### src/rtl/bus_ctrl_pkg.sv
// Shared types and decode constants for the clocked CPU-board bus controller.
package bus_ctrl_pkg;

    typedef enum logic [2:0] {NONE, ROM, RAML, RAMH, KB, CR, LCD} region_t;

    typedef enum logic [1:0] {IDLE, WAIT, READY} state_t;

    // I/O page sub-decode on a[2:1]
    localparam logic [1:0] IO_SEL_KB   = 2'b00;
    localparam logic [1:0] IO_SEL_LCD  = 2'b01;
    localparam logic [1:0] IO_SEL_CR   = 2'b10;
    localparam logic [1:0] IO_SEL_NONE = 2'b11;

endpackage

### src/rtl/bus_ctrl_if.sv
// CPU-side strobes/address/data and the memory/peripheral selects of the bus controller.
interface bus_ctrl_if;
    logic [15:0] a;
    logic        n_oe;
    logic        n_we;
    logic [7:0]  d;
    logic        n_rom_cs;
    logic        n_raml_cs;
    logic        n_ramh_cs;
    logic        n_kb_oe;
    logic        kb_cp;
    logic        lcd_e;
    logic        n_rdy;
    logic [7:0]  cr;
    logic        bus_err;

    modport master (
        output a, n_oe, n_we, d,
        input  n_rom_cs, n_raml_cs, n_ramh_cs, n_kb_oe, kb_cp, lcd_e, n_rdy, cr, bus_err
    );

    modport slave (
        input  a, n_oe, n_we, d,
        output n_rom_cs, n_raml_cs, n_ramh_cs, n_kb_oe, kb_cp, lcd_e, n_rdy, cr, bus_err
    );
endinterface

### src/rtl/bus_ctrl_decode.sv
// Combinational memory-map decode: address and control register to region and active-low selects.
module bus_ctrl_decode
    import bus_ctrl_pkg::*;
#(
    parameter logic [7:0] IO_PAGE = 8'hFF
) (
    input  logic [15:0] i_a,
    input  logic [7:0]  i_cr,
    input  logic        i_n_oe,
    input  logic        i_n_we,
    output region_t     o_region,
    output logic        o_n_rom_cs,
    output logic        o_n_raml_cs,
    output logic        o_n_ramh_cs,
    output logic        o_n_kb_oe,
    output logic        o_kb_cp
);

    logic [2:0] w_bank;
    logic       w_unused;

    assign w_bank   = i_a[14:12];
    assign w_unused = ^{i_a[7:3], i_a[0], i_cr[2:1]};

    always_comb begin
        o_region = NONE;
        if (!i_a[15]) begin
            if (i_cr[0]) o_region = RAML;
            else         o_region = ROM;
        end else if (i_a[15:8] == IO_PAGE) begin
            case (i_a[2:1])
                IO_SEL_KB:   o_region = KB;
                IO_SEL_CR:   o_region = CR;
                IO_SEL_LCD:  o_region = LCD;
                IO_SEL_NONE: o_region = NONE;
            endcase
        end else if (w_bank <= 3'd1) begin
            o_region = RAMH;
        // banks 2..6 are enabled by cr[3..7]; bank 7 is never mapped
        end else if (w_bank != 3'd7 && i_cr[{1'b0, w_bank} + 4'd1]) begin
            o_region = RAMH;
        end
    end

    assign o_n_rom_cs  = (o_region != ROM);
    assign o_n_raml_cs = (o_region != RAML);
    assign o_n_ramh_cs = (o_region != RAMH);
    assign o_n_kb_oe   = ~((o_region == KB) & ~i_n_oe);
    assign o_kb_cp     = ~((o_region == KB) & ~i_n_we);

endmodule

### src/rtl/bus_ctrl.sv
// Clocked bus controller: decode, per-region wait states, LCD enable stretch, control register, bus timeout.
module bus_ctrl
    import bus_ctrl_pkg::*;
#(
    parameter int         WS_W    = 4,
    parameter int         ROM_WS  = 2,
    parameter int         RAM_WS  = 0,
    parameter int         IO_WS   = 1,
    parameter int         LCD_WS  = 4,
    parameter int         TIMEOUT = 15,
    parameter logic [7:0] IO_PAGE = 8'hFF
) (
    input  logic     clk,
    input  logic     n_rst,
    bus_ctrl_if.slave bus
);

    if (ROM_WS >= (1 << WS_W) || RAM_WS >= (1 << WS_W) || IO_WS >= (1 << WS_W) ||
        LCD_WS < 1 || (LCD_WS - 1) >= (1 << WS_W) || TIMEOUT >= (1 << WS_W)) begin : g_bad_param
        $error("bus_ctrl: wait-state parameter does not fit WS_W");
    end

    state_t          r_state;
    region_t         r_region;
    logic            r_wr;
    logic [WS_W-1:0] r_cnt;
    logic            r_n_rdy;
    logic            r_lcd_e;
    logic [7:0]      r_cr;
    logic            r_bus_err;

    region_t w_region;
    region_t w_eff_region;
    logic    w_active;
    logic    w_wr;

    bus_ctrl_decode #(.IO_PAGE(IO_PAGE)) u_decode (
        .i_a         (bus.a),
        .i_cr        (r_cr),
        .i_n_oe      (bus.n_oe),
        .i_n_we      (bus.n_we),
        .o_region    (w_region),
        .o_n_rom_cs  (bus.n_rom_cs),
        .o_n_raml_cs (bus.n_raml_cs),
        .o_n_ramh_cs (bus.n_ramh_cs),
        .o_n_kb_oe   (bus.n_kb_oe),
        .o_kb_cp     (bus.kb_cp)
    );

    assign w_active     = ~bus.n_oe | ~bus.n_we;
    assign w_wr         = ~bus.n_we;
    // an LCD read has no target and runs into the timeout
    assign w_eff_region = (w_region == LCD && !w_wr) ? NONE : w_region;

    // LCD loads one less so that lcd_e spans exactly LCD_WS cycles of WAIT
    function automatic logic [WS_W-1:0] ws_of(input region_t r);
        case (r)
            ROM:       ws_of = WS_W'(ROM_WS);
            RAML,RAMH: ws_of = WS_W'(RAM_WS);
            KB, CR:    ws_of = WS_W'(IO_WS);
            LCD:       ws_of = WS_W'(LCD_WS - 1);
            default:   ws_of = WS_W'(TIMEOUT);
        endcase
    endfunction

    always_ff @(posedge clk or negedge n_rst) begin
        if (!n_rst) begin
            r_state   <= IDLE;
            r_region  <= NONE;
            r_wr      <= 1'b0;
            r_cnt     <= '0;
            r_n_rdy   <= 1'b1;
            r_lcd_e   <= 1'b0;
            r_cr      <= 8'h00;
            r_bus_err <= 1'b0;
        end else begin
            case (r_state)
                IDLE: begin
                    r_n_rdy <= 1'b1;
                    r_lcd_e <= 1'b0;
                    if (w_active) begin
                        r_state  <= WAIT;
                        r_region <= w_eff_region;
                        r_wr     <= w_wr;
                        r_cnt    <= ws_of(w_eff_region);
                        r_lcd_e  <= (w_eff_region == LCD);
                    end
                end
                WAIT: begin
                    if (!w_active) begin
                        r_state <= IDLE;
                        r_lcd_e <= 1'b0;
                        r_n_rdy <= 1'b1;
                    end else if (r_cnt == '0) begin
                        r_state <= READY;
                        r_lcd_e <= 1'b0;
                        r_n_rdy <= 1'b0;
                        if (r_region == NONE) begin
                            r_bus_err <= 1'b1;
                        end else if (r_region == CR && r_wr) begin
                            r_cr      <= bus.d;
                            r_bus_err <= 1'b0;
                        end
                    end else begin
                        r_cnt <= r_cnt - 1'b1;
                    end
                end
                READY: begin
                    if (!w_active) begin
                        r_state <= IDLE;
                        r_n_rdy <= 1'b1;
                    end
                end
                default: begin
                    r_state <= IDLE;
                    r_n_rdy <= 1'b1;
                    r_lcd_e <= 1'b0;
                end
            endcase
        end
    end

    assign bus.lcd_e   = r_lcd_e;
    assign bus.n_rdy   = r_n_rdy;
    assign bus.cr      = r_cr;
    assign bus.bus_err = r_bus_err;

endmodule

### src/flat_wrapper.sv
// flat-port wrapper written by rule: the top's interface ports become plain ports
module bus_ctrl_flat import bus_ctrl_pkg::*;
#(
    parameter int         WS_W    = 4,
    parameter int         ROM_WS  = 2,
    parameter int         RAM_WS  = 0,
    parameter int         IO_WS   = 1,
    parameter int         LCD_WS  = 4,
    parameter int         TIMEOUT = 15,
    parameter logic [7:0] IO_PAGE = 8'hFF
)
  (clk, n_rst, bus_a, bus_n_oe, bus_n_we, bus_d, bus_n_rom_cs, bus_n_raml_cs, bus_n_ramh_cs, bus_n_kb_oe, bus_kb_cp, bus_lcd_e, bus_n_rdy, bus_cr, bus_bus_err);
  bus_ctrl_if bus_i ();
  input  logic clk;
  input  logic n_rst;
  input wire logic [$bits(bus_i.a)-1:0] bus_a;
  input wire logic [$bits(bus_i.n_oe)-1:0] bus_n_oe;
  input wire logic [$bits(bus_i.n_we)-1:0] bus_n_we;
  input wire logic [$bits(bus_i.d)-1:0] bus_d;
  output wire logic [$bits(bus_i.n_rom_cs)-1:0] bus_n_rom_cs;
  output wire logic [$bits(bus_i.n_raml_cs)-1:0] bus_n_raml_cs;
  output wire logic [$bits(bus_i.n_ramh_cs)-1:0] bus_n_ramh_cs;
  output wire logic [$bits(bus_i.n_kb_oe)-1:0] bus_n_kb_oe;
  output wire logic [$bits(bus_i.kb_cp)-1:0] bus_kb_cp;
  output wire logic [$bits(bus_i.lcd_e)-1:0] bus_lcd_e;
  output wire logic [$bits(bus_i.n_rdy)-1:0] bus_n_rdy;
  output wire logic [$bits(bus_i.cr)-1:0] bus_cr;
  output wire logic [$bits(bus_i.bus_err)-1:0] bus_bus_err;
  assign bus_i.a = bus_a;
  assign bus_i.n_oe = bus_n_oe;
  assign bus_i.n_we = bus_n_we;
  assign bus_i.d = bus_d;
  assign bus_n_rom_cs = bus_i.n_rom_cs;
  assign bus_n_raml_cs = bus_i.n_raml_cs;
  assign bus_n_ramh_cs = bus_i.n_ramh_cs;
  assign bus_n_kb_oe = bus_i.n_kb_oe;
  assign bus_kb_cp = bus_i.kb_cp;
  assign bus_lcd_e = bus_i.lcd_e;
  assign bus_n_rdy = bus_i.n_rdy;
  assign bus_cr = bus_i.cr;
  assign bus_bus_err = bus_i.bus_err;
  bus_ctrl #(.WS_W(WS_W), .ROM_WS(ROM_WS), .RAM_WS(RAM_WS), .IO_WS(IO_WS), .LCD_WS(LCD_WS), .TIMEOUT(TIMEOUT), .IO_PAGE(IO_PAGE)) u_core (.clk(clk), .n_rst(n_rst), .bus(bus_i));
endmodule
### config.mk
export PLATFORM = asap7
export DESIGN_NAME = bus_ctrl_flat
export DESIGN_NICKNAME = d
export VERILOG_FILES = /design/src/rtl/bus_ctrl_pkg.sv /design/src/rtl/bus_ctrl_if.sv /design/src/rtl/bus_ctrl_decode.sv /design/src/rtl/bus_ctrl.sv /design/src/flat_wrapper.sv
export SDC_FILE = /design/constraint.sdc
export NUM_CORES = 1
export LEC_CHECK = 0
export ABC_CLOCK_PERIOD_IN_PS = 350
export BUFFER_PORTS_ARGS = -buffer_cell BUFx2_ASAP7_75t_R
export CAP_MARGIN = 20
export CORE_ASPECT_RATIO = 0.9
export CORE_MARGIN = 1
export CORE_UTILIZATION = 52
export CORNER = TC
export DETAILED_ROUTE_END_ITERATION = 7
export PLACE_DENSITY = 0.78
export SYNTH_ARGS = -nofsm -noshare
export SYNTH_HDL_FRONTEND = slang
export SYNTH_SLANG_ARGS = --single-unit
### constraint.sdc
# times in ps, capacitances in fF
create_clock -name clk -period 350 [get_ports clk]
set_input_delay 17.5 -clock clk [delete_from_list [all_inputs] [get_ports clk]]
set_output_delay 17.5 -clock clk [all_outputs]
set_load 5 [all_outputs]
==> results by group <==
CTS
  – PostCTS Resize Cnt: 0
  – Clock Latency Late Sink: 48 ps
  – Clock slew at reported path FFs: 35 ps
  – Root Buffer: BUFx2
  – Deepest clock path buffer count: 2
  – H-tree depth: 1
  – Clock sinks: 21
  – CTS tree: built
  – Num CTS Buffers: 3

Routing
  – Wire per inst: 1.414 um
  – DRT M2 WL: 129 um
  – Max layer used: M5
  – Remaining antenna violation count: 0
  – Remaining DRCs: 0
  – Via count: 1496
  – Drt first-iter violations: 19
  – M3 WL: 181 um
  – TritonRoute pass-1 iters: 2
  – WL final: 369 um
  – DR vias/cell: 5.732
  – M4 routed WL: 40 um

Global route
  – Total track usage: 7.377%
  – Global-route wire length before repair: 597 um
  – Vias in the first global route: 1418
  – Pin count of the biggest net entering global routing: 21
  – GRT Residual Overflow: 0

Setup path
  – Critical path fanouts, max: 16
  – Crit path DAT: 355 ps
  – Crit path from: u_core.r_cnt[1]$_DFFE_PN0P_
  – Critical Path End Type: flop
  – Crit path to: u_core.bus.cr[4]$_DFFE_PN0P_
  – Worst reg-to-reg path cell count: 7
  – Register-to-Register Setup Slack: 28 ps
  – Worst path required time: 383 ps
  – CP Launch Type: flop
  – WS Path Type: reg -> reg
  – R2r startpoint: u_core.r_cnt[1]$_DFFE_PN0P_
  – Critical R2R Capture: u_core.bus.cr[4]$_DFFE_PN0P_

Synth
  – Synth Area per Inst: 0.1347 um2
  – Post-synth ARST share: 100.0%
  – Syn Inst Count: 139
  – Yosys Warn Count: 1
  – Seq/Total Area, Yosys: 42.52%
  – Yosys cell types: 30
  – Synth Cell Area: 18.72 um2
  – Primary FF master, synth: DFFASRHQNx1
  – Synthesized flop and latch total: 21

Run
  – MaxCap Viol Count: 0

Min path
  – Worst hold start: bus_d[2]
  – Worst Hold Class: in -> reg

Place
  – # placed instances: 234
  – Gp weighted congestion: 0.5088
  – Buffers added on ports: 37
  – HPWL Detailed: 271.9 um

Finish
  – Register Area: 7.961 um2
  – P&R area growth vs syn: 34.50%
  – Share of layout cells above drive strength 1: 45.70%
  – Layout fillers: 183
  – Fin nets: 250
  – Area of the multi-input gates: 9.142 um2
  – Fin cells: 261
  – Ant diodes: 0

STA
  – Max Clk Rate: 3107 MHz
  – Setup tns final: 0 ps
  – Worst slew pin tran: 89.29 ps
  – Final setup viols: 0
  – Max Clock Skew: 4.940 ps
  – RSZ-0062 raised after global routing: false
  – Max Slew Vio Count: 0
  – Crit share post-route: 91.97%
  – Hold Violations, Final: 0
  – Relative slew slack: 72.10%
  – Min cycle time layout: 321.9 ps

Floorplan
  – Core Area: 33.83 um2
  – Initial core utilization: 55.35%
  – Vert. Die Dim: 7.692 um
  – Row cnt: 20
  – # IOs: 44
  – DIE WIDTH: 8.324 um
  – Die area: 64.03 um2

Power
  – Lkg Pwr: 19.78 nW
  – Max IR drop VDD: 4311 uV
  – Power, Total: 0.3014 mW
  – Pwr dens: 11970 nW/um2

Run status
  – Outcome: finished, final reports clean
## stage by stage
| step | setup WS, ps | hold slack (ps) | cell area, um2 | utilization, % |
|---|---|---|---|---|
| floorplan | 42.35 | -9.168 | 19.60 | - |
| global placement | 40.91 | 34.00 | 23.08 | 68.23 |
| detailed placement | 37.13 | 34.07 | 23.08 | 68.23 |
| CTS | 30.67 | 0.8965 | 24.60 | 72.72 |
| global route | 22.83 | 0.2861 | 25.18 | 74.44 |
| finish | 28.10 | 4.247 | 25.18 | 74.44 |
## synthesized netlist by cell type (all sizes together) (3+ instances only)
cell        n  area share, %
AND4        4            2.3
NAND2      19            9.2
AND2        6            2.8
DFFASRHQN  21             43
AO21       13            6.1
AO32        3            1.9
OR3         4            1.9
BUF         5            3.4
AND3        4            1.9
OR2         6            2.8
INV        21            5.0
NOR2        4            1.9
OA21       15            8.2
## worst max-delay path: stages (launching register included)
cell and delay (ps):
DFFASRHQNx1 79, AND4x2 49, AND4x2 45, NAND2x1 13, OR4x1 40, BUFx3 34, NAND2x1 18, OA21x2 24
## cells in the final DEF (no fill, tap or decap), drive strengths merged
cell / n
AO31: 1
OA211: 1
AOI221: 1
AND4: 4
OA21: 15
AND3: 4
DFFASRHQN: 21
OR3: 4
AOI21: 2
INV: 21
NAND2: 19
NOR2: 4
TIEHI: 21
AND5: 1
XOR2: 1
AO32: 3
AOI22: 2
AO21: 13
AND2: 6
OR4: 1
OAI21: 1
OR2: 6
OAI22: 2
BUF: 67
## routing by layer
metal  vias up  global-route usage, %
M7           -                      0
M6           0                      0
M5           0                  2.974
M4          24                  3.699
M3          81                  14.53
M2         783                  15.19
M1         608                      -
## kinds of logic after synthesis
logic type	after synthesis	synth area share, %
and+or+nand+nor	49	23.91
AOI/OAI and AO/OA	41	24.07
buffers and inverters	26	8.411
DFF	21	42.52
xor gates and xnor gates	1	0.8567
other	1	0.2336
## area by class of cell
cell class	count	share of cell area (%)
well taps	40	4.632
repair buffers	63	18.41
tie cells	21	3.648
clock buffers	4	1.679
flip-flops and latches	21	31.62
multi-input cells	91	36.31
inverters	21	3.706
## power breakdown
part | switching, mW | internal, mW | leakage [nW]
combinational | 0.0796 | 0.0725 | 15.4
sequential | 0.0161 | 0.0903 | 3.87
clock | 0.0220 | 0.0208 | 0.512
## flip-flops by register name, summed over array words and instances, names as in the netlist
register / count
u_core.bus.bus_err: 1
u_core.bus.lcd_e: 1
u_core.r_region: 3
u_core.r_state: 2
u_core.bus.n_rdy: 1
u_core.r_cnt: 4
u_core.r_wr: 1
u_core.bus.cr: 8
## what timing repair did
action | CTS | global route
hold buffers | 15 | 8
hold endpoints to repair | 30 | 8
setup buffers | 0 | 0
## how the worst min path moves through the flow
stage	to	slack (ps)	cells after the start
2_1_floorplan	u_core.bus.n_rdy$_DFFE_PN1P_	-9	0
3_3_place_gp	u_core.bus.cr[6]$_DFFE_PN0P_	34	1
3_5_place_dp	u_core.bus.cr[4]$_DFFE_PN0P_	34	1
4_1_cts	u_core.bus.cr[3]$_DFFE_PN0P_	0.9	3
5_1_grt	u_core.bus.cr[2]$_DFFE_PN0P_	0.3	3
6_report	u_core.bus.cr[2]$_DFFE_PN0P_	4	3
Note: power is estimated with default switching activity, not from simulation.
